This design was run with modified .lib files in place of the original ASAP7 PDK's. Gate delays, capacitances and power were changed (see the excerpt below), so these are not the results of the original ASAP7. The PDK's .lef, .gds and wire RC files are unchanged.

[src/rtl/pic_pkg.sv]
// Shared definitions for the PIC command-write path.
// Contents:
//   pic_state_t     - initialization sequence state
//   *_BIT constants - bit positions of the command bytes' decode fields
//   STB_*           - bit index of each strobe inside the strobe vector
package pic_pkg;

  typedef enum logic [2:0] {
    UNINIT    = 3'd0,
    WAIT_ICW2 = 3'd1,
    WAIT_ICW3 = 3'd2,
    WAIT_ICW4 = 3'd3,
    READY     = 3'd4
  } pic_state_t;

  localparam int ICW1_SEL_BIT = 4;
  localparam int LTIM_BIT     = 3;
  localparam int SNGL_BIT     = 1;
  localparam int IC4_BIT      = 0;
  localparam int OCW3_SEL_BIT = 3;

  localparam int STB_ICW1 = 0;
  localparam int STB_ICW2 = 1;
  localparam int STB_ICW3 = 2;
  localparam int STB_ICW4 = 3;
  localparam int STB_OCW1 = 4;
  localparam int STB_OCW2 = 5;
  localparam int STB_OCW3 = 6;
  localparam int NUM_STB  = 7;

endpackage

[src/rtl/pic_wr_sync.sv]
// CPU write capture for the PIC: synchronizes cs_n/wr_n into the clk domain,
// keeps sampling a0/data while a write is active and fires one event on the
// trailing (rising) edge of wr_n.
// Ports:
//   clk, reset        - clock, asynchronous active-high reset
//   cs_n, wr_n        - asynchronous chip select / write strobe (active low)
//   a0, data_bus      - CPU address bit and write data
//   wr_event          - single-cycle pulse, a completed write is held
//   ev_a0, ev_data    - a0 and data captured for the write
module pic_wr_sync #(
  parameter int SYNC_STAGES = 2
) (
  input  logic       clk,
  input  logic       reset,
  input  logic       cs_n,
  input  logic       wr_n,
  input  logic       a0,
  input  logic [7:0] data_bus,
  output logic       wr_event,
  output logic       ev_a0,
  output logic [7:0] ev_data
);

  logic [SYNC_STAGES-1:0] cs_sync;
  logic [SYNC_STAGES-1:0] wr_sync;
  logic                   cs_s;
  logic                   wr_s;
  logic                   wr_d;
  logic                   armed;
  logic                   hold_sel;
  logic                   hold_a0;
  logic [7:0]             hold_data;

  assign cs_s = cs_sync[SYNC_STAGES-1];
  assign wr_s = wr_sync[SYNC_STAGES-1];

  assign wr_event = hold_sel && !wr_d && wr_s;
  assign ev_a0    = hold_a0;
  assign ev_data  = hold_data;

  // armed only rises once wr_n has been seen high after reset, so a write
  // whose falling edge happened before reset release is never captured.
  always_ff @(posedge clk or posedge reset) begin
    if (reset) begin
      cs_sync   <= '0;
      wr_sync   <= '0;
      wr_d      <= 1'b0;
      armed     <= 1'b0;
      hold_sel  <= 1'b0;
      hold_a0   <= 1'b0;
      hold_data <= '0;
    end else begin
      cs_sync <= {cs_sync[SYNC_STAGES-2:0], cs_n};
      wr_sync <= {wr_sync[SYNC_STAGES-2:0], wr_n};
      wr_d    <= wr_s;
      if (wr_s) begin
        armed <= 1'b1;
      end
      if (armed && !wr_s && !cs_s) begin
        hold_data <= data_bus;
        hold_a0   <= a0;
        hold_sel  <= 1'b1;
      end else if (wr_event) begin
        hold_sel <= 1'b0;
      end
    end
  end

endmodule

[src/rtl/pic_cmd_sequencer.sv]
// Command-write sequencer for an 8259A-compatible PIC. Decodes CPU writes into
// ICW1-ICW4 / OCW1-OCW3, emits one-cycle strobes with a registered copy of the
// command byte, and keeps the ICW-derived configuration.
// Optional build macro: PIC_WR_ERR_EN adds the sticky wr_err output.
// Ports:
//   clk, reset                     - clock, asynchronous active-high reset
//   cs_n, wr_n, a0, data_bus       - CPU write interface
//   internal_bus                   - command byte of the last accepted write
//   icw1..4_write, ocw1..3_write   - one-cycle command strobes
//   init_done                      - ICW sequence complete
//   ltim, single_mode              - ICW1 D3, D1
//   vector_base                    - ICW2 D7:D3
//   cascade_cfg                    - ICW3 byte
//   auto_eoi, upm                  - ICW4 D1, D0
//   wr_err (PIC_WR_ERR_EN only)    - sticky flag for ignored writes
module pic_cmd_sequencer
  import pic_pkg::*;
#(
  parameter int SYNC_STAGES = 2
) (
  input  logic       clk,
  input  logic       reset,
  input  logic       cs_n,
  input  logic       wr_n,
  input  logic       a0,
  input  logic [7:0] data_bus,
  output logic [7:0] internal_bus,
  output logic       icw1_write,
  output logic       icw2_write,
  output logic       icw3_write,
  output logic       icw4_write,
  output logic       ocw1_write,
  output logic       ocw2_write,
  output logic       ocw3_write,
  output logic       init_done,
  output logic       ltim,
  output logic       single_mode,
  output logic [4:0] vector_base,
  output logic [7:0] cascade_cfg,
  output logic       auto_eoi,
  output logic       upm
`ifdef PIC_WR_ERR_EN
  ,
  output logic       wr_err
`endif
);

  logic               wr_event;
  logic               ev_a0;
  logic [7:0]         ev_data;
  pic_state_t         state;
  pic_state_t         state_nxt;
  logic [NUM_STB-1:0] stb_q;
  logic [NUM_STB-1:0] stb_nxt;
  logic               ic4;

  pic_wr_sync #(
    .SYNC_STAGES(SYNC_STAGES)
  ) u_wr_sync (
    .clk      (clk),
    .reset    (reset),
    .cs_n     (cs_n),
    .wr_n     (wr_n),
    .a0       (a0),
    .data_bus (data_bus),
    .wr_event (wr_event),
    .ev_a0    (ev_a0),
    .ev_data  (ev_data)
  );

  always_ff @(posedge clk or posedge reset) begin
    if (reset) begin
      state <= UNINIT;
    end else begin
      state <= state_nxt;
    end
  end

  // ICW1 wins from any state; everything else depends on where we are in the
  // sequence. A write that selects no strobe is ignored.
  always_comb begin
    state_nxt = state;
    stb_nxt   = '0;
    if (wr_event) begin
      if (!ev_a0 && ev_data[ICW1_SEL_BIT]) begin
        stb_nxt[STB_ICW1] = 1'b1;
        state_nxt         = WAIT_ICW2;
      end else begin
        case (state)
          WAIT_ICW2: begin
            if (ev_a0) begin
              stb_nxt[STB_ICW2] = 1'b1;
              if (!single_mode) state_nxt = WAIT_ICW3;
              else if (ic4)     state_nxt = WAIT_ICW4;
              else              state_nxt = READY;
            end
          end
          WAIT_ICW3: begin
            if (ev_a0) begin
              stb_nxt[STB_ICW3] = 1'b1;
              state_nxt         = ic4 ? WAIT_ICW4 : READY;
            end
          end
          WAIT_ICW4: begin
            if (ev_a0) begin
              stb_nxt[STB_ICW4] = 1'b1;
              state_nxt         = READY;
            end
          end
          READY: begin
            if (ev_a0)                      stb_nxt[STB_OCW1] = 1'b1;
            else if (ev_data[OCW3_SEL_BIT]) stb_nxt[STB_OCW3] = 1'b1;
            else                            stb_nxt[STB_OCW2] = 1'b1;
          end
          default: ;
        endcase
      end
    end
  end

  always_ff @(posedge clk or posedge reset) begin
    if (reset) begin
      stb_q        <= '0;
      internal_bus <= '0;
      init_done    <= 1'b0;
      ltim         <= 1'b0;
      single_mode  <= 1'b0;
      ic4          <= 1'b0;
      vector_base  <= '0;
      cascade_cfg  <= '0;
      auto_eoi     <= 1'b0;
      upm          <= 1'b0;
    end else begin
      stb_q <= stb_nxt;
      if (|stb_nxt) begin
        internal_bus <= ev_data;
      end
      if (stb_nxt[STB_ICW1]) begin
        ltim        <= ev_data[LTIM_BIT];
        single_mode <= ev_data[SNGL_BIT];
        ic4         <= ev_data[IC4_BIT];
        auto_eoi    <= 1'b0;
        upm         <= 1'b0;
        init_done   <= 1'b0;
      end
      if (stb_nxt[STB_ICW2]) begin
        vector_base <= ev_data[7:3];
      end
      if (stb_nxt[STB_ICW3]) begin
        cascade_cfg <= ev_data;
      end
      if (stb_nxt[STB_ICW4]) begin
        auto_eoi <= ev_data[1];
        upm      <= ev_data[0];
      end
      if ((stb_nxt[STB_ICW2] || stb_nxt[STB_ICW3] || stb_nxt[STB_ICW4]) &&
          (state_nxt == READY)) begin
        init_done <= 1'b1;
      end
    end
  end

`ifdef PIC_WR_ERR_EN
  // Every accepted write produces exactly one strobe, so an event with no
  // strobe is an ignored write.
  logic ignored;
  assign ignored = wr_event && (stb_nxt == '0);

  always_ff @(posedge clk or posedge reset) begin
    if (reset) begin
      wr_err <= 1'b0;
    end else if (stb_nxt[STB_ICW1]) begin
      wr_err <= 1'b0;
    end else if (ignored) begin
      wr_err <= 1'b1;
    end
  end
`endif

  assign icw1_write = stb_q[STB_ICW1];
  assign icw2_write = stb_q[STB_ICW2];
  assign icw3_write = stb_q[STB_ICW3];
  assign icw4_write = stb_q[STB_ICW4];
  assign ocw1_write = stb_q[STB_OCW1];
  assign ocw2_write = stb_q[STB_OCW2];
  assign ocw3_write = stb_q[STB_OCW3];

endmodule

[config.mk]
export PLATFORM = asap7
export DESIGN_NAME = pic_cmd_sequencer
export DESIGN_NICKNAME = d
export VERILOG_FILES = /design/src/rtl/pic_pkg.sv /design/src/rtl/pic_wr_sync.sv /design/src/rtl/pic_cmd_sequencer.sv
export SDC_FILE = /design/constraint.sdc
export NUM_CORES = 1
export LEC_CHECK = 0
export BC_NLDM_LIB_FILES = /design/modified/asap7sc7p5t_AO_RVT_FF_nldm_211120.lib /design/modified/asap7sc7p5t_INVBUF_RVT_FF_nldm_220122.lib /design/modified/asap7sc7p5t_OA_RVT_FF_nldm_211120.lib /design/modified/asap7sc7p5t_SIMPLE_RVT_FF_nldm_211120.lib /design/modified/asap7sc7p5t_SEQ_RVT_FF_nldm_220123.lib
export BUFFER_PORTS_ARGS = -buffer_cell BUFx2_ASAP7_75t_R
export CAP_MARGIN = 0
export CORE_ASPECT_RATIO = 0.5
export CORE_MARGIN = 1
export CORE_UTILIZATION = 40
export CORNER = BC
export CTS_BUF_LIST = BUFx4_ASAP7_75t_R BUFx8_ASAP7_75t_R
export CTS_CLUSTER_SIZE = 8
export DETAILED_ROUTE_END_ITERATION = 8
export GPL_TIMING_DRIVEN = 0
export SLEW_MARGIN = 20
export SYNTH_ARGS = -nofsm -noshare
export SYNTH_HDL_FRONTEND = slang
export SYNTH_HIERARCHICAL = 1
export SYNTH_MINIMUM_KEEP_SIZE = 0
export SYNTH_SLANG_ARGS = --single-unit
[constraint.sdc]
# times in ps, capacitances in fF
create_clock -name clk -period 435 [get_ports clk]
set_input_delay 21.75 -clock clk [delete_from_list [all_inputs] [get_ports clk]]
set_output_delay 21.75 -clock clk [all_outputs]
set_load 1 [all_outputs]
[asap7_excerpts/config.mk]
# From asap7/config.mk (excerpt)
# A value set with ?= is a default, which the design's own settings replace.
export DONT_USE_CELLS          = *x1p*_ASAP7* *xp*_ASAP7*
export DONT_USE_CELLS          += SDF* ICG*
export MIN_ROUTING_LAYER       ?= M2
export MIN_CLK_ROUTING_LAYER   ?= M4
export MAX_ROUTING_LAYER       ?= M7
[asap7_excerpts/tech.lef]
# From asap7/lef/asap7_tech_1x_201209.lef (excerpt)
LAYER M1
  TYPE ROUTING ;
  DIRECTION VERTICAL ;
  PITCH 0.036 ;
  WIDTH 0.018 ;
END M1
LAYER M2
  TYPE ROUTING ;
  DIRECTION HORIZONTAL ;
  WIDTH 0.018 ;
  PITCH 0.045 0.036 ;
END M2
LAYER M3
  TYPE ROUTING ;
  DIRECTION VERTICAL ;
  PITCH 0.036 ;
  WIDTH 0.018 ;
END M3
LAYER M4
  TYPE ROUTING ;
  DIRECTION HORIZONTAL ;
  PITCH 0.048 ;
  WIDTH 0.024 ;
END M4
LAYER M5
  TYPE ROUTING ;
  DIRECTION VERTICAL ;
  PITCH 0.048 ;
  WIDTH 0.024 ;
END M5
LAYER M6
  TYPE ROUTING ;
  DIRECTION HORIZONTAL ;
  PITCH 0.064 ;
  WIDTH 0.032 ;
END M6
LAYER M7
  TYPE ROUTING ;
  DIRECTION VERTICAL ;
  PITCH 0.064 ;
  WIDTH 0.032 ;
  TYPE ROUTING ;
  DIRECTION VERTICAL ;
END M7
# From asap7/lef/asap7sc7p5t_28_R_1x_220121a.lef (excerpt)
SITE asap7sc7p5t
  CLASS CORE ;
  SIZE 0.054 BY 0.270 ;
END asap7sc7p5t
[asap7_excerpts/setRC.tcl]
# From asap7/setRC.tcl (excerpt)
# Resistance in kohm and capacitance in fF, per um of wire. Final timing uses extracted values instead.
set_layer_rc -layer M2 -resistance 4.62311E-02 -capacitance 1.84542E-01
set_layer_rc -layer M3 -resistance 3.63251E-02 -capacitance 1.53955E-01
set_layer_rc -layer M4 -resistance 2.03083E-02 -capacitance 1.89434E-01
set_layer_rc -layer M5 -resistance 1.93005E-02 -capacitance 1.71593E-01
set_layer_rc -layer M6 -resistance 1.18619E-02 -capacitance 1.76146E-01
set_layer_rc -layer M7 -resistance 1.25311E-02 -capacitance 1.47030E-01
set_wire_rc -signal -resistance 3.23151E-02 -capacitance 1.73323E-01
set_wire_rc -clock -resistance 5.13971E-02 -capacitance 1.44549E-01
[asap7_excerpts/modified/cells.lib]
/* Modified .lib (not the original ASAP7 values) */
/* An excerpt, not the whole library; the values are the modified ones that the flow read. Cells:
   for some kinds of gate, the type with the most instances after synthesis of the first run. Some
   cells of the worst setup path after synthesis of the first run are included. Some of that path's
   arcs have their delay table, with only the index points near the path's slews and loads. Of an
   arc's conditions, only those that set its delay on the path are kept. The other tables are
   samples, cut to their first index points. All files have the units and conditions of the first.
   Everything else is left out. */
/* /design/modified/asap7sc7p5t_AO_RVT_FF_nldm_211120.lib (modified) */
library (asap7sc7p5t_AO_RVT_FF_nldm_211120) {
  delay_model : table_lookup;
  capacitive_load_unit (1,ff);
  leakage_power_unit : "1pW";
  time_unit : "1ps";
  voltage_unit : "1V";
  input_threshold_pct_fall : 50;
  input_threshold_pct_rise : 50;
  nom_voltage : 0.77;
  output_threshold_pct_fall : 50;
  output_threshold_pct_rise : 50;
  slew_lower_threshold_pct_fall : 10;
  slew_lower_threshold_pct_rise : 10;
  slew_upper_threshold_pct_fall : 90;
  slew_upper_threshold_pct_rise : 90;
  lu_table_template (delay_template_7x7_x1) {
    variable_1 : input_net_transition;
    variable_2 : total_output_net_capacitance;
  }
  cell (AO32x1_ASAP7_75t_R) {
    area : 0.11664;
    pin (Y) {
      direction : output;
      function : "(A1 * A2 * A3) + (B1 * B2)";
      timing () {
        related_pin : "B1";
        timing_sense : positive_unate;
        timing_type : combinational;
        when : "(A1 * A2 * !A3 * B2)";
        cell_fall (delay_template_7x7_x1) {
          index_1 ("5, 10");
          index_2 ("0.72, 1.44");
          values ( \
            "23.9044, 26.7546", \
            "25.4309, 28.3118" \
          );
        }
      }
    }
    pin (A1) {
      direction : input;
      capacitance : 0.49478;
    }
    pin (A2) {
      direction : input;
      capacitance : 0.418066;
    }
    pin (A3) {
      direction : input;
      capacitance : 0.460529;
    }
    pin (B1) {
      direction : input;
      capacitance : 0.432459;
    }
    pin (B2) {
      direction : input;
      capacitance : 0.394349;
    }
  }
  cell (AOI21x1_ASAP7_75t_R) {
    area : 0.11664;
    leakage_power () {
      value : 92.1036;
    }
    pin (Y) {
      direction : output;
      function : "(!A1 * !B) + (!A2 * !B)";
    }
    pin (A1) {
      direction : input;
      capacitance : 1.10341;
    }
    pin (A2) {
      direction : input;
      capacitance : 0.969895;
    }
    pin (B) {
      direction : input;
      capacitance : 1.10504;
    }
  }
}
/* /design/modified/asap7sc7p5t_INVBUF_RVT_FF_nldm_220122.lib (modified) */
library (asap7sc7p5t_INVBUF_RVT_FF_nldm_211120) {
  lu_table_template (delay_template_7x7_x1) {
    variable_1 : input_net_transition;
    variable_2 : total_output_net_capacitance;
  }
  power_lut_template (power_template_7x7_x1) {
    variable_1 : input_transition_time;
    variable_2 : total_output_net_capacitance;
  }
  cell (BUFx6f_ASAP7_75t_R) {
    area : 0.1458;
    leakage_power () {
      value : 326.163;
    }
    pin (Y) {
      direction : output;
      function : "A";
      timing () {
        related_pin : "A";
        timing_sense : positive_unate;
        timing_type : combinational;
        cell_fall (delay_template_7x7_x1) {
          index_1 ("5, 10, 20");
          index_2 ("2.88, 5.76, 11.52");
          values ( \
            "11.1956, 12.7613, 15.3924", \
            "12.8305, 14.3847, 17.0352", \
            "15.783, 17.3613, 19.9632" \
          );
        }
      }
    }
    pin (A) {
      direction : input;
      capacitance : 1.38649;
    }
  }
  cell (INVx1_ASAP7_75t_R) {
    area : 0.04374;
    leakage_power () {
      value : 33.5947;
    }
    pin (Y) {
      direction : output;
      function : "!A";
      internal_power () {
        related_pin : "A";
        rise_power (power_template_7x7_x1) {
          index_1 ("5, 10");
          index_2 ("0.72, 1.44");
          values ( \
            "0.279444, 0.287802", \
            "0.269057, 0.274087" \
          );
        }
      }
    }
    pin (A) {
      direction : input;
      capacitance : 0.656367;
    }
  }
  cell (INVx4_ASAP7_75t_R) {
    area : 0.08748;
    pin (Y) {
      direction : output;
      function : "!A";
      timing () {
        related_pin : "A";
        timing_sense : negative_unate;
        timing_type : combinational;
        cell_fall (delay_template_7x7_x1) {
          index_1 ("40, 80, 160");
          index_2 ("2.88, 5.76, 11.52");
          values ( \
            "11.9547, 17.0492, 24.8023", \
            "14.7905, 21.5136, 31.7742", \
            "17.724, 26.7515, 40.3999" \
          );
        }
      }
    }
    pin (A) {
      direction : input;
      capacitance : 2.48957;
    }
  }
}
/* /design/modified/asap7sc7p5t_OA_RVT_FF_nldm_211120.lib (modified) */
library (asap7sc7p5t_OA_RVT_FF_nldm_211120) {
  lu_table_template (delay_template_7x7_x1) {
    variable_1 : input_net_transition;
    variable_2 : total_output_net_capacitance;
  }
  power_lut_template (power_template_7x7_x1) {
    variable_1 : input_transition_time;
    variable_2 : total_output_net_capacitance;
  }
  cell (OA21x2_ASAP7_75t_R) {
    area : 0.10206;
    leakage_power () {
      value : 138.52;
    }
    pin (Y) {
      direction : output;
      function : "(A1 * B) + (A2 * B)";
      timing () {
        related_pin : "A2";
        timing_sense : positive_unate;
        timing_type : combinational;
        cell_rise (delay_template_7x7_x1) {
          index_1 ("10, 20, 40");
          index_2 ("1.44, 2.88, 5.76");
          values ( \
            "20.9067, 24.1058, 29.6071", \
            "24.3417, 27.5325, 33.0363", \
            "29.0412, 32.3153, 37.9053" \
          );
        }
      }
      internal_power () {
        related_pin : "B";
        when : "(!A1 * A2)";
        rise_power (power_template_7x7_x1) {
          index_1 ("5, 10, 20");
          index_2 ("1.44, 2.88, 5.76");
          values ( \
            "0.413457, 0.432591, 0.453913", \
            "0.402222, 0.420086, 0.442541", \
            "0.393166, 0.405949, 0.413824" \
          );
        }
      }
    }
    pin (A1) {
      direction : input;
      capacitance : 0.674009;
    }
    pin (A2) {
      direction : input;
      capacitance : 0.706854;
    }
    pin (B) {
      direction : input;
      capacitance : 0.69359;
    }
  }
}
/* /design/modified/asap7sc7p5t_SIMPLE_RVT_FF_nldm_211120.lib (modified) */
library (asap7sc7p5t_SIMPLE_RVT_FF_nldm_250407) {
  lu_table_template (delay_template_7x7) {
    variable_1 : input_net_transition;
    variable_2 : total_output_net_capacitance;
  }
  cell (AND3x1_ASAP7_75t_R) {
    area : 0.08748;
    pin (Y) {
      direction : output;
      function : "(A * B * C)";
      timing () {
        related_pin : "A";
        timing_sense : positive_unate;
        timing_type : combinational;
        cell_fall (delay_template_7x7) {
          index_1 ("10, 20, 40");
          index_2 ("0.72, 1.44");
          values ( \
            "8.66342, 10.0621", \
            "10.422, 11.8716", \
            "12.8026, 14.3095" \
          );
        }
      }
    }
    pin (A) {
      direction : input;
      capacitance : 0.718654;
    }
    pin (B) {
      direction : input;
      capacitance : 0.673692;
    }
    pin (C) {
      direction : input;
      capacitance : 0.709959;
    }
  }
  cell (AND4x1_ASAP7_75t_R) {
    area : 0.10206;
    cell_leakage_power : 91.882;
    leakage_power () {
      value : 91.882;
    }
    pin (Y) {
      direction : output;
      function : "(A * B * C * D)";
    }
    pin (A) {
      direction : input;
      capacitance : 0.723349;
    }
    pin (B) {
      direction : input;
      capacitance : 0.675245;
    }
    pin (C) {
      direction : input;
      capacitance : 0.673322;
    }
    pin (D) {
      direction : input;
      capacitance : 0.693062;
    }
  }
  cell (NAND2x1_ASAP7_75t_R) {
    area : 0.08748;
    cell_leakage_power : 61.3392;
    leakage_power () {
      value : 61.3392;
    }
    pin (Y) {
      direction : output;
      function : "(!A) + (!B)";
      timing () {
        related_pin : "A";
        timing_sense : negative_unate;
        timing_type : combinational;
        cell_rise (delay_template_7x7) {
          index_1 ("5, 10, 20");
          index_2 ("0.72, 1.44");
          values ( \
            "7.75494, 9.7572", \
            "9.39398, 11.4082", \
            "12.2943, 14.6909" \
          );
        }
      }
    }
    pin (A) {
      direction : input;
      capacitance : 1.26241;
    }
    pin (B) {
      direction : input;
      capacitance : 1.26424;
    }
  }
  cell (NOR2x2_ASAP7_75t_R) {
    area : 0.1458;
    cell_leakage_power : 139.457;
    leakage_power () {
      value : 139.457;
    }
    pin (Y) {
      direction : output;
      function : "(!A * !B)";
      timing () {
        related_pin : "B";
        timing_sense : negative_unate;
        timing_type : combinational;
        cell_rise (delay_template_7x7) {
          index_1 ("5, 10, 20");
          index_2 ("1.44, 2.88, 5.76");
          values ( \
            "6.57737, 8.71507, 12.8277", \
            "8.07878, 10.3459, 14.4764", \
            "9.99812, 13.0011, 17.8632" \
          );
        }
      }
    }
    pin (A) {
      direction : input;
      capacitance : 1.66556;
    }
    pin (B) {
      direction : input;
      capacitance : 1.759;
    }
  }
  cell (OR2x2_ASAP7_75t_R) {
    area : 0.08748;
    cell_leakage_power : 148.451;
    leakage_power () {
      value : 148.451;
    }
    pin (Y) {
      direction : output;
      function : "(A) + (B)";
      timing () {
        related_pin : "A";
        timing_sense : positive_unate;
        timing_type : combinational;
        cell_rise (delay_template_7x7) {
          index_1 ("5, 10");
          index_2 ("1.44, 2.88, 5.76");
          values ( \
            "11.8555, 13.8104, 17.2566", \
            "13.1509, 15.1007, 18.5533" \
          );
        }
      }
    }
    pin (A) {
      direction : input;
      capacitance : 0.505225;
    }
    pin (B) {
      direction : input;
      capacitance : 0.503397;
    }
  }
  cell (TIEHIx1_ASAP7_75t_R) {
    area : 0.04374;
    cell_leakage_power : 1.00322;
    leakage_power () {
      value : 1.00322;
    }
    pin (H) {
      direction : output;
      function : "1";
    }
  }
}
/* /design/modified/asap7sc7p5t_SEQ_RVT_FF_nldm_220123.lib (modified) */
library (asap7sc7p5t_SEQ_RVT_FF_nldm_220123) {
  lu_table_template (delay_template_7x7) {
    variable_1 : input_net_transition;
    variable_2 : total_output_net_capacitance;
  }
  power_lut_template (passive_power_template_7x1) {
    variable_1 : input_transition_time;
  }
  cell (DFFASRHQNx1_ASAP7_75t_R) {
    area : 0.37908;
    leakage_power () {
      value : 186.858;
    }
    pin (QN) {
      direction : output;
      function : "IQN";
      timing () {
        related_pin : "CLK";
        timing_sense : non_unate;
        timing_type : rising_edge;
        cell_rise (delay_template_7x7) {
          index_1 ("5, 10");
          index_2 ("2.88, 5.76, 11.52");
          values ( \
            "60.6601, 73.3383, 94.9048", \
            "62.6618, 75.3373, 96.9523" \
          );
        }
      }
    }
    pin (CLK) {
      direction : input;
      capacitance : 0.472963;
      internal_power () {
        when : "(!D * !RESETN * !SETN * !QN)";
        rise_power (passive_power_template_7x1) {
          index_1 ("5, 10, 20");
          values ( \
            "0.538545, 0.530753, 0.523205" \
          );
        }
      }
    }
    pin (D) {
      direction : input;
      capacitance : 0.586023;
    }
    pin (RESETN) {
      direction : input;
      capacitance : 0.754734;
    }
    pin (SETN) {
      direction : input;
      capacitance : 1.09459;
    }
    ff (IQN,IQNN) {
      clear : "!SETN";
      clocked_on : "CLK";
      next_state : "!D";
      preset : "!RESETN";
    }
  }
}
# results with the modified .lib
Yosys cells after proc, flatten, opt, wreduce, memory -nomap -nowiden
Cells that the tools add are included.
- bits in latches: 0
- flip-flop bits (word level): 53
- memory bits (read-only): 0
- bits in writable memories: 0
- memories: 0
- magnitude comparators: 0
- muxes and demuxes: 25
- $add $sub $neg: 0
- multiply operators: 0
- shift-type cells: 0
- reductions and logical operators: 16
- divide/modulo/power cells: 0
- equality and inequality tests: 5
- bitwise operators: 0
- operators by type and width (kind ; count):
    two-way mux 3 bit ; 8
    two-way mux 1 bit ; 13
    case mux 3 bit (3 select lines) ; 1
    two-way mux 7 bit ; 1
    OR reduction 7 bit ; 1
    equality test 3 x 2 -> 1 bit, second input constant ; 2
    equality test 3 bit, second input constant ; 2
    logical AND 1 bit ; 6
    two-way mux 6 bit ; 1
    nonzero test 2 bit ; 3
    logical NOT 1 bit ; 4
    equality test 3 x 1 -> 1 bit, second input constant ; 1
    logical OR 1 bit ; 2
    two-way mux 2 bit ; 1

Depth between registers and ports, before layout
Gate-level depths: netlist of the first run.
- word-level depth: 9
- gate-level depth with buffers: 8

Cells and area by module
The synthesis of the first run kept the hierarchy.
- modules (own cells, without submodules) (module ; cells each ; area each (um2) ; times used):
    pic_cmd_sequencer ; 170 ; 25.209 ; 1
    pic_wr_sync ; 69 ; 10.075 ; 1

Least setup slack after synthesis of the first run
No wires, ideal clock.
- kind: register to register
- from: reg u_wr_sync.wr_sync[1]
- to: reg internal_bus[4]
- setup time: 19.5 ps
- path slack: 226.8 ps
- data arrival time: 188.7 ps
- cell stages (with the launch flop): 9
- required time: 415.5 ps
- path buffers: 2
- path through: DFFASRHQNx1 INVx4 AND3x1 BUFx6f AND2x2 AO32x1 BUFx6f NOR2x2 OA21x2
- word-level cells in the longest chain between the ends: 3
- ends and longest elaborated chain (what ; line ; RTL):
    start: declaration ; pic_wr_sync.sv:25 ; logic [SYNC_STAGES-1:0] wr_sync;
    start signal: assignment ; pic_wr_sync.sv:54 ; wr_sync <= {wr_sync[SYNC_STAGES-2:0], wr_n};
    logical AND 1 bit ; pic_wr_sync.sv:37 ; assign wr_event = hold_sel && !wr_d && wr_s;
    via wr_event ; pic_cmd_sequencer.sv:48 ; logic wr_event;
    two-way mux 7 bit ; pic_cmd_sequencer.sv:84 ; if (wr_event) begin
    OR reduction 7 bit ; pic_cmd_sequencer.sv:135 ; if (|stb_nxt) begin
    end signal: assignment ; pic_cmd_sequencer.sv:136 ; internal_bus <= ev_data;
    end: declaration ; pic_cmd_sequencer.sv:27 ; output logic [7:0] internal_bus,
The timed path passes the listed nets, and every way through them passes these cells.
A chain may end at the register's enable or synchronous reset.

Worst setup path in the final report of the first run
- from: reg u_wr_sync.wr_sync[1]
- to: reg cascade_cfg[6]
- word-level cells in the longest chain between the ends: 2
- ends and longest elaborated chain (what ; line ; RTL):
    logical AND 1 bit ; pic_wr_sync.sv:37 ;
    via wr_event ; pic_cmd_sequencer.sv:48 ;
    two-way mux 7 bit ; pic_cmd_sequencer.sv:84 ;
    via stb_nxt[2] ; pic_cmd_sequencer.sv:54 ; logic [NUM_STB-1:0] stb_nxt;
    end signal: assignment ; pic_cmd_sequencer.sv:150 ; cascade_cfg <= ev_data;
    end: declaration ; pic_cmd_sequencer.sv:39 ; output logic [7:0] cascade_cfg,
The timed path passes the listed nets, and every way through them passes these cells.

Use of the excerpt's cells after synthesis of the first run
- cells by type (cell ; count ; area (um2)):
    INVx1 ; 62 ; 2.712
    DFFASRHQNx1 ; 53 ; 20.091
    OA21x2 ; 27 ; 2.756
    OR2x2 ; 11 ; 0.962
    AOI21x1 ; 10 ; 1.166
    AND4x1 ; 9 ; 0.919
    AND3x1 ; 7 ; 0.612
    BUFx6f ; 5 ; 0.729
    NAND2x1 ; 5 ; 0.437
    NOR2x2 ; 2 ; 0.292
    INVx4 ; 2 ; 0.175
    TIEHIx1 ; 2 ; 0.087
    AO32x1 ; 1 ; 0.117
    types not in the excerpt (14) ; 43 ; 4.228
    all cells ; 239 ; 35.284

Slew, load and delay along the worst setup path after synthesis of the first run
No wires, ideal clock.
- kind: register to register
- launch clock arrival: 0.0 ps
- arcs (cell ; pins ; transitions ; input transition (ps) ; load capacitance (fF) ; arc delay (ps) ; output arrival (ps)):
    DFFASRHQNx1 ; CLK -> QN ; rise -> rise ; 0.0 ; 3.76 ; 62.6 ; 62.6
    INVx4 ; A -> Y ; rise -> fall ; 42.5 ; 1.88 ; 10.3 ; 72.9
    AND3x1 ; A -> Y ; fall -> fall ; 13.7 ; 1.38 ; 10.6 ; 83.5
    BUFx6f ; A -> Y ; fall -> fall ; 7.0 ; 7.27 ; 14.1 ; 97.6
    AND2x2 ; B -> Y ; fall -> fall ; 9.2 ; 1.70 ; 11.5 ; 109.1
    AO32x1 ; B1 -> Y ; fall -> fall ; 6.6 ; 1.38 ; 27.0 ; 136.1
    BUFx6f ; A -> Y ; fall -> fall ; 13.9 ; 6.29 ; 15.8 ; 151.8
    NOR2x2 ; B -> Y ; fall -> rise ; 8.5 ; 5.65 ; 13.8 ; 165.7
    OA21x2 ; A2 -> Y ; rise -> rise ; 22.5 ; 0.59 ; 23.0 ; 188.7
- data arrival time: 188.7 ps
- required time: 415.5 ps
- path slack: 226.8 ps

# results with the modified .lib
==> results by group, run 1 <==
CTS
  – Root Buffer: BUFx4
  – Clk buf depth: 2
  – Worst-Skew Late Latency: between 40 and 50 ps
  – CTS buffer count: 5
  – CTS H-Tree Depth: 2
  – Clock slew at reported path FFs: between 20 and 25 ps
  – CTS tree: built
  – CTS sink count: 53

Final layout
  – N_diodes: 0
  – Area of the multi-input gates: 10.8 sq um
  – Nets: between 300 and 400
  – Register area: 20.1 sq um
  – Share of cells above drive strength 1: 0.386
  – Area growth, synth to finish: 24.2%
  – Fillers: between 400 and 500
  – Design Area, Final: around 44 sq um
  – Final Util: 0.511

Route
  – Via count: approximately 2,300
  – Drt wl/cell: between 1.5 and 2 microns
  – Final wirelength: approximately 640 microns
  – DR vias/cell: 5.79
  – DR iter-0 viols: 75
  – DRC: 0
  – Post-route ant nets: 0
  – Drt pass-1 iters: 3

Pwr
  – Sw Share: 0.230
  – Register share of total power: 0.506
  – Leak Pwr: between 20 and 30 nW
  – Sw Pwr: between 150 and 200 uW
  – Combinational share of power: 0.356
  – Clock Power Share: 0.138
  – PD cells: roughly 16,000 nW/um^2
  – Post-layout power: 712 uW
  – Worst ir drop on vdd: roughly 2900 uV
  – Cell Int Power: about 550 uW

Setup path
  – CP Class: register to register
  – CP delay by family, top: flip-flops
  – Setup crit start kind: register
  – Kind of end point of the critical path: register
  – Critical path arrival: ~250 ps
  – Crit path max fanout: 10
  – CP most frequent cell: INVx4
  – Slowest-stage cell, CP: DFFASRHQNx1
  – Crit-path max cell delay: between 70 and 80 ps
  – Crit path cell chain: INVx4 > AND3x1 > BUFx6f > NAND3x2 > OR3x1 > BUFx3 > INVx4 > OA21x2
  – Buffers & Inverters on Critical Path: 4
  – Crit path required time: around 460 ps

Timing
  – Hold_ws: 0.312 ps
  – Setup Skew: roughly 3.1 ps
  – Final setup TNS: 0 ps
  – Final period util: 0.521
  – Tmin final: 227 ps
  – Worst-Margin Slew: 155 ps
  – Max-slew headroom: 0.517
  – Hold Violations, Final: 0
  – Setup Viol. Count Final: 0
  – RSZ-0062 raised after global routing: no
  – Fmax: between 4000 and 5000 MHz
  – Final Max Slew Viols: 0

Logic synthesis
  – Most used DFF post-synth: DFFASRHQNx1
  – Top cell type's share of synthesized area: 0.569
  – Top cells by area, synth: DFFASRHQNx1, OA21x2, INVx1, AOI21x1, OR2x2
  – Most common cell in the netlist: INVx1
  – Cell taking the most area after synthesis: DFFASRHQNx1
  – FF+latch count, synth: 53
  – Post-Syn Instances: between 200 and 250
  – Netlist Area Pre-Place: 35.3 sq um
  – YS warnings: 33
  – Syn Area/Cell: between 0.1 and 0.15 sq um
  – Netlist cell types: 27
  – Synth async-reset ratio: 1.00
  – Top cells by count, synth: INVx1, DFFASRHQNx1, OA21x2
  – Seq/Total Area, Yosys: 0.569

Placed design
  – GPL Wtd Cong: 0.531
  – Area after DPL: about 42 sq um
  – PortBufs: 45
  – Post-DP HPWL: 466 microns

Flow run
  – Max cap viols: 0

Die
  – I/O pin cnt: 46
  – Initial core utilization: 0.412
  – Core Area: between 80 and 90 sq um
  – Die Ht: roughly 8.6 microns
  – Die W: roughly 15 microns
  – Die area: 132 sq um
  – Std-Cell Rows: 24

Outcome
  – Status: completed

Global routing
  – Global-route wire length before repair: 1.07 mm
  – GRT Util Overall: 0.0630
  – Largest net degree at the start of global routing: 38
  – Grt ovf: 0
  – Vias in the first global route: 2,290

Hold path
  – Worst hold path class: input pin to register
## final timing paths
| path | from | to | slack [ps] | cells after the start |
|---|---|---|---|---|
| max | u_wr_sync/wr_sync[1] | cascade_cfg[6] | 208 | 8 |
| min | data_bus[7] | u_wr_sync/ev_data[7] | 0.3 | 4 |
| max reg2reg | u_wr_sync/wr_sync[1] | cascade_cfg[6] | 208 | 8 |
| min reg2reg | u_wr_sync/cs_sync[0] | u_wr_sync/cs_sync[1] | 43 | 1 |
| max in group asynchronous | reset | cascade_cfg[4] | 396 | 2 |
| min in group asynchronous | reset | u_wr_sync/ev_data[2] | 0.6 | 2 |
## cell type report
class / instances / share of cell area
Sequential cell: 53 / 0.459
Multi-Input combinational cell: 105 / 0.246
Timing Repair Buffer: 57 / 0.0948
Inverter: 69 / 0.0735
Tie cell: 53 / 0.0529
Tap cell: 48 / 0.0319
Buffer: 10 / 0.0256
Clock buffer: 6 / 0.0140
Clock inverter: 2 / 0.00266
## power by group through the flow
stage	clock, mW	sequential (mW)	combinational [mW]
finish	0.0982	0.361	0.253
floorplan	0	0.367	0.194
CTS	0.0992	0.361	0.255
global route	0.105	0.363	0.265
global placement	0	0.369	0.251
detailed placement	0	0.369	0.251
## sequential cells by signal, indices dropped and copies added, names as in the netlist
| name | cells |
|---|---|
| cascade_cfg | 8 |
| internal_bus | 8 |
| u_wr_sync/ev_data | 8 |
| stb_q | 7 |
| vector_base | 5 |
| state | 3 |
| u_wr_sync/cs_sync | 2 |
| u_wr_sync/wr_sync | 2 |
| auto_eoi | 1 |
| ic4 | 1 |
| init_done | 1 |
| ltim | 1 |
| single_mode | 1 |
| u_wr_sync/armed | 1 |
| u_wr_sync/ev_a0 | 1 |
| u_wr_sync/hold_sel | 1 |
| u_wr_sync/wr_d | 1 |
| upm | 1 |
## layer usage
| layer | GRT usage | vias to the layer above | wire length, microns |
|---|---|---|---|
| M1 | - | 908 | - |
| M5 | 0.0184 | 0 | 22 |
| M6 | 0 | 0 | 0 |
| M7 | 0 | - | 0 |
| M2 | 0.143 | 1293 | 269 |
| M3 | 0.120 | 99 | 298 |
| M4 | 0.0279 | 35 | 50 |
## worst reg2reg max path, stage by stage, from the launching register on
cell	delay, ps
DFFASRHQNx1	72
INVx4	15
AND3x1	17
BUFx6f	15
NAND3x2	12
OR3x1	20
BUFx3	19
INVx4	17
OA21x2	24
## through the flow
step,cells,setup WS [ps]
3_5_place_dp,383,214
3_3_place_gp,383,215
2_1_floorplan,290,227
4_1_cts,400,210
5_1_grt,403,203
6_report,403,208
## kinds of logic (layout without fill, tap and decap cells)
kind of cell	Yosys count	in the layout	share of synthesized area
compound gates	48	48	0.146
buf+inv	79	144	0.123
flops	53	53	0.569
other cells	2	53	0.00248
simple gates	57	57	0.159
## repair_timing
item / 4_1_cts / 5_1_grt
setup buffers: 0 / 0
gates resized for setup: 0 / 0
hold buffers: 9 / 3
hold endpoints to repair: 5 / 3
## layout by cell type, fill, tap and decap left out
master / count
NOR2x1: 2
OA21x2: 27
OR3x2: 8
TIEHIx1: 53
BUFx3: 2
INVx1: 61
AND2x2: 4
BUFx6f: 5
AND3x1: 7
NAND3x2: 1
AO22x1: 3
DFFASRHQNx1: 53
AND4x1: 9
NOR2x2: 2
INVx4: 2
OR3x1: 7
INVx2: 6
OR2x2: 11
AO21x1: 5
AO32x1: 1
INVx3: 2
NAND2x1: 5
OAI22x1: 1
BUFx2: 60
AND2x4: 1
AOI21x1: 10
BUFx4: 6
AO221x1: 1
(Power assumes the default switching activity.)
==> run 2, diff against run 1 <==
==> constraint.sdc (replaced) <==
# times in ps, capacitances in fF
create_clock -name clk -period 185 [get_ports clk]
set_input_delay 9.25 -clock clk [delete_from_list [all_inputs] [get_ports clk]]
set_output_delay 9.25 -clock clk [all_outputs]
set_load 1 [all_outputs]
# results with the modified .lib
==> run 2 against run 1 <==
The flow now finishes with violations (negative setup slack). Combinational power up 140%. Critical path depth unchanged. Clock skew down 0.74 ps. Highest routed layer unchanged. First-iteration DRC count down 39%.
==> results by group, run 2 (same netlist as run 1, synthesis figures left out) <==
Outcome
  – Status: finished with violations
  – Failing checks: negative setup slack

Setup path
  – Kind of end point of the critical path: register
  – Crit path required time: between 200 and 250 ps
  – Buffers & Inverters on Critical Path: 3
  – Crit-path max cell delay: between 60 and 70 ps
  – Crit path max fanout: 9
  – CP Class: register to register
  – Setup crit start kind: register
  – Critical path arrival: between 200 and 250 ps
  – CP delay by family, top: flip-flops
  – CP most frequent cell: BUFx6f
  – Slowest-stage cell, CP: DFFASRHQNx1
  – Crit path cell chain: INVx4 > AND3x1 > BUFx6f > AND2x4 > AO32x1 > BUFx6f > NOR2x2 > OA21x2

Final layout
  – Nets: roughly 380
  – Most common cell after layout, fill and taps aside: BUFx2
  – N_diodes: 0
  – Area growth, synth to finish: 28.5%
  – Design Area, Final: 45.3 sq um
  – Commonest cells after routing, fill and taps aside: BUFx2, INVx1, DFFASRHQNx1, TIEHIx1, OA21x2
  – Share of cells above drive strength 1: 0.412

Timing
  – Worst-Margin Slew: 156 ps
  – Setup Skew: between 2 and 2.5 ps
  – RSZ-0062 raised after global routing: yes
  – Final period util: 1.20
  – Hold Violations, Final: 0
  – Tmin final: ~220 ps
  – Final Max Slew Viols: 0
  – Max-slew headroom: 0.511
  – Setup Viol. Count Final: 32
  – Final setup margin: -36.2 ps
  – Final setup TNS: -811 ps
  – Fmax: 4520 MHz

Pwr
  – Leak Pwr: ~27 nW
  – Sw Pwr: approximately 380 uW
  – Post-layout power: 1.71 mW
  – Register share of total power: 0.498
  – Clock Power Share: 0.145
  – Sw Share: 0.224
  – Worst ir drop on vdd: around 7500 uV
  – Cell Int Power: 1.32 mW
  – Combinational share of power: 0.357
  – PD cells: ~38,000 nW/um^2

Route
  – DR iter-0 viols: 46
  – Final wirelength: about 650 microns
  – DR vias/cell: roughly 5.8
  – M2 Routed Length: 261 microns
  – Drt wl/cell: between 1.5 and 2 microns
  – Drt pass-1 iters: 3
  – DRC: 0
  – Post-route ant nets: 0
  – M3 routed WL: between 300 and 400 microns
  – Via count: approximately 2,400
  – DR WL M4: 50 microns

CTS
  – CTS sink count: 53
  – Clock slew at reported path FFs: around 19 ps
  – Root Buffer: BUFx4
  – Clk buf depth: 2
  – CTS H-Tree Depth: 2
  – CTS buffer count: 5
  – CTS tree: built
  – Worst-Skew Late Latency: between 40 and 50 ps

Die
  – Initial core utilization: 0.412
  – Die W: around 15 microns
  – Std-Cell Rows: 24
  – Die area: between 100 and 150 sq um
  – Core Area: 85.7 sq um
  – Die Ht: around 8.6 microns
  – I/O pin cnt: 46

Global routing
  – Grt ovf: 0
  – Largest net degree at the start of global routing: 38
  – Global-route wire length before repair: about 1.1 mm
  – GRT Util Overall: 0.0649
  – Vias in the first global route: roughly 2,300

Placed design
  – GPL Wtd Cong: 0.529
  – Area after DPL: 42.4 sq um
  – PortBufs: 45
  – Post-DP HPWL: ~480 microns

Flow run
  – Max cap viols: 0

Hold path
  – Worst hold path class: input pin to asynchronous set/reset pin
## run 2: cell count changes in the layout (fill, tap and decap cells not counted), sizes merged
cell	delta
INV	-2
BUF	+16
## run 2: worst paths after layout
check	from	end	slack, ps	depth (start not counted)
worst max register to register	u_wr_sync/wr_sync[1]	internal_bus[6]	-36	8
max in group asynchronous	reset	upm	147	3
worst min register to register	u_wr_sync/wr_sync[0]	u_wr_sync/wr_sync[1]	42	1
min in group clk	data_bus[6]	u_wr_sync/ev_data[6]	1	5
worst min-delay path	reset	u_wr_sync/cs_sync[0]	0.2	3
worst max-delay path	u_wr_sync/wr_sync[1]	internal_bus[6]	-36	8
## run 2: cell type report
| class | instances | area (sq um) |
|---|---|---|
| sequential | 53 | 20.1 |
| tap | 48 | 1.40 |
| buffer | 10 | 1.31 |
| multi-input combinational | 105 | 10.8 |
| timing repair buffer | 71 | 5.28 |
| inverter | 69 | 3.28 |
| clock buffer | 8 | 0.816 |
| tie | 53 | 2.32 |
| fill | 479 | 40.4 |
## run 2: metal layers
metal / part of all wire / GRT usage / vias to the layer above
M2: 0.40 / 0.152 / 1314
M3: 0.48 / 0.121 / 115
M1: - / - / 936
M6: 0 / 0 / 0
M5: 0.037 / 0.0213 / 0
M4: 0.077 / 0.0255 / 36
M7: 0 / 0 / -
## run 2: power groups by stage
| stage | Clock (mW) | Combinational, mW | Sequential, mW |
|---|---|---|---|
| 2_1_floorplan | 0 | 0.457 | 0.862 |
| 3_3_place_gp | 0 | 0.589 | 0.868 |
| 3_5_place_dp | 0 | 0.594 | 0.868 |
| 4_1_cts | 0.252 | 0.614 | 0.850 |
| 5_1_grt | 0.262 | 0.635 | 0.854 |
| 6_report | 0.247 | 0.609 | 0.849 |
## run 2: what timing repair did
item,4_1_cts,5_1_grt
pin swaps,3,2
gates cloned,0,0
setup buffers,3,0
hold buffers,23,0
gates resized for setup,5,0
endpoints found under the hold margin,64,0
setup endpoints to repair,32,33
## run 2: worst register-to-register path, stage delays in order (launching register included)
cell,delay (ps)
DFFASRHQNx1,68
INVx4,11
AND3x1,12
BUFx6f,16
AND2x4,11
AO32x1,28
BUFx6f,17
NOR2x2,17
OA21x2,25
## run 2: metrics by stage
step | hold WS (ps) | instances | util | setup slack (ps)
floorplan | -3.81 | 290 | - | -22.3
global placement | 6.99 | 383 | 0.494 | -32.7
detailed placement | 6.93 | 383 | 0.494 | -34.4
CTS | 0.211 | 417 | 0.529 | -33.4
global route | 0.460 | 417 | 0.529 | -42.3
finish | 0.250 | 417 | 0.529 | -36.2
==> run 3, diff against run 2 <==
--- a/config.mk
+++ b/config.mk
@@ -6,15 +6,14 @@
 export NUM_CORES = 1
 export LEC_CHECK = 0
 export BC_NLDM_LIB_FILES = /design/modified/asap7sc7p5t_AO_RVT_FF_nldm_211120.lib /design/modified/asap7sc7p5t_INVBUF_RVT_FF_nldm_220122.lib /design/modified/asap7sc7p5t_OA_RVT_FF_nldm_211120.lib /design/modified/asap7sc7p5t_SIMPLE_RVT_FF_nldm_211120.lib /design/modified/asap7sc7p5t_SEQ_RVT_FF_nldm_220123.lib
-export BUFFER_PORTS_ARGS = -buffer_cell BUFx2_ASAP7_75t_R
 export CAP_MARGIN = 0
-export CORE_ASPECT_RATIO = 0.5
 export CORE_MARGIN = 1
 export CORE_UTILIZATION = 40
 export CORNER = BC
 export CTS_BUF_LIST = BUFx4_ASAP7_75t_R BUFx8_ASAP7_75t_R
 export CTS_CLUSTER_SIZE = 8
 export DETAILED_ROUTE_END_ITERATION = 8
+export DONT_BUFFER_PORTS = 1
 export GPL_TIMING_DRIVEN = 0
 export SLEW_MARGIN = 20
 export SYNTH_ARGS = -nofsm -noshare
# results with the modified .lib
==> run 3 against run 2 <==
Register-to-register slack better by 6 ps. The run still ends with negative setup slack unresolved. Hold slack better by 0.37 ps. Sequential share of layout area up 1.7 points. Clock skew up 0.36 ps.
==> results by group, run 3 (same netlist as run 1, synthesis figures left out) <==
CTS
  – CTS H-Tree Depth: 2
  – CTS tree: built
  – Clock slew at reported path FFs: roughly 19 ps
  – Worst-Skew Late Latency: 41 ps
  – CTS buffer count: 5
  – Clk buf depth: 2
  – Root Buffer: BUFx4
  – CTS sink count: between 50 and 60

Final layout
  – Share of cells above drive strength 1: 0.367
  – Area growth, synth to finish: 23.8%
  – Nets: about 360
  – Commonest cells after routing, fill and taps aside: INVx1, DFFASRHQNx1, TIEHIx1, BUFx2, OA21x2
  – Most common cell after layout, fill and taps aside: INVx1
  – Final Non-Filler Cells: 409
  – N_diodes: 0

Placed design
  – Post-Place Setup Slack: -34.7 ps
  – GPL Wtd Cong: between 0.5 and 0.6
  – Post-DP HPWL: approximately 450 microns
  – Placed cells: between 300 and 400
  – PortBufs: 0

Die
  – I/O pin cnt: 46
  – Initial core utilization: 0.411
  – Std-Cell Rows: 34
  – Die area: 130 sq um
  – Die Ht: ~11 microns
  – Core Area: between 80 and 90 sq um
  – Die W: between 10 and 15 microns

Setup path
  – Worst Setup SP: u_wr_sync/wr_sync[1]
  – Worst r2r src: u_wr_sync/wr_sync[1]
  – R2r worst-path depth: 7
  – Flop2flop setup slack: -30 ps
  – Crit path max fanout: 8
  – Kind of end point of the critical path: register
  – Crit path to: internal_bus[7]
  – CP Class: register to register
  – Crit path required time: 209 ps
  – Setup crit start kind: register
  – Critical path arrival: 240 ps
  – Worst r2r dst: internal_bus[7]

Pwr
  – Leak Pwr: 24.8 nW
  – Worst ir drop on vdd: around 7700 uV
  – PD cells: between 30,000 and 40,000 nW/um^2

Global routing
  – GR Util M3: 0.130
  – M2 usage: 0.137
  – Largest net degree at the start of global routing: 38
  – Vias in the first global route: 2,050
  – Top Usage Layer GRT: M2
  – GRT Util Overall: 0.0627
  – Grt ovf: 0
  – Global-route wire length before repair: 997 microns
  – Grt M4 use: 0.0201

Timing
  – RSZ-0062 raised after global routing: yes
  – Final Max Slew Viols: 0
  – Fmax: approximately 4600 MHz
  – Hold Violations, Final: 0
  – Max-slew headroom: 0.523
  – Worst-Margin Slew: 153 ps
  – Final period util: 1.16
  – Tmin final: between 200 and 250 ps
  – Setup Viol. Count Final: 33
  – Setup Skew: between 2 and 3 ps
  – Final setup margin: -30.3 ps

Flow run
  – Max cap viols: 0

Route
  – DRC: 0
  – DR WL M4: 49 microns
  – Final wirelength: between 600 and 700 microns
  – Post-route ant nets: 0
  – M3 routed WL: roughly 320 microns
  – Drt wl/cell: roughly 1.5 microns
  – DR vias/cell: between 5 and 6
  – DR iter-0 viols: between 70 and 80
  – Via count: about 2,300
  – Drt pass-1 iters: 2
  – M2 Routed Length: ~230 microns

Outcome
  – Failing checks: negative setup slack
  – Status: finished with violations

Hold path
  – Hold Path Stages: 5
  – Worst hold path class: input pin to register
## run 3: cell count changes in the layout (fill, tap and decap cells not counted), sizes merged
cell	previous run	this run
INV	69	70
BUF	89	60
## run 3: worst min-delay path by stage
stage	from	end	slack [ps]
floorplan	cs_n	u_wr_sync/cs_sync[0]	-4
global placement	cs_n	u_wr_sync/cs_sync[0]	-4
detailed placement	cs_n	u_wr_sync/cs_sync[0]	-4
CTS	data_bus[5]	u_wr_sync/ev_data[5]	0.04
global route	data_bus[3]	u_wr_sync/ev_data[3]	0.7
finish	data_bus[5]	u_wr_sync/ev_data[5]	0.6
## run 3: layout make-up
class                      instances  area, sq um
timing repair buffer              46         3.48
buffer                             9         1.09
inverter                          69         3.30
clock inverter                     1       0.0583
fill                             471         42.1
tie                               53         2.32
tap                               68         1.98
multi-input combinational        105         10.8
sequential                        53         20.1
clock buffer                       5        0.510
## run 3: timing repair
item / CTS / global route
cloned: 1 / 0
endpoints found under the setup margin: 33 / 34
pin swaps: 4 / 2
gates resized for setup: 3 / 1
setup buffers: 7 / 2
hold endpoints to repair: 64 / 1
hold buffers: 35 / 1
## run 3: metrics by stage
step / TNS [ps] / cell area (sq um) / util / hold slack [ps] / power [mW]
finish: -660 / 43.7 / 0.509 / 0.620 / 1.57
floorplan: -431 / 37.7 / - / -3.81 / 1.32
global route: -802 / 43.7 / 0.509 / 0.656 / 1.61
CTS: -776 / 43.6 / 0.508 / 0.0446 / 1.58
detailed placement: -814 / 39.7 / 0.463 / -3.76 / 1.36
global placement: -777 / 39.7 / 0.462 / -3.77 / 1.36
## run 3: where the power goes
group | total (mW) | internal, mW | switching (mW) | leakage, nW
sequential | 0.848 | 0.801 | 0.0463 | 5.89
clock | 0.201 | 0.0811 | 0.120 | 0.509
combinational | 0.520 | 0.327 | 0.193 | 18.4
total | 1.57 | 1.21 | 0.360 | 24.8
## run 3: critical path, cell delays in order (launching register included)
cell,delay (ps)
DFFASRHQNx1,69
INVx4,10
AND3x2,15
AND2x4,12
AO32x1,31
BUFx6f,17
NOR2x2,15
OA21x2,26
## run 3: per-layer routing
| metal | part of all wire | vias to the layer above |
|---|---|---|
| M1 | - | 882 |
| M2 | 0.36 | 1255 |
| M3 | 0.51 | 95 |
| M4 | 0.077 | 31 |
| M5 | 0.043 | 0 |
| M6 | 0 | 0 |
| M7 | 0 | - |
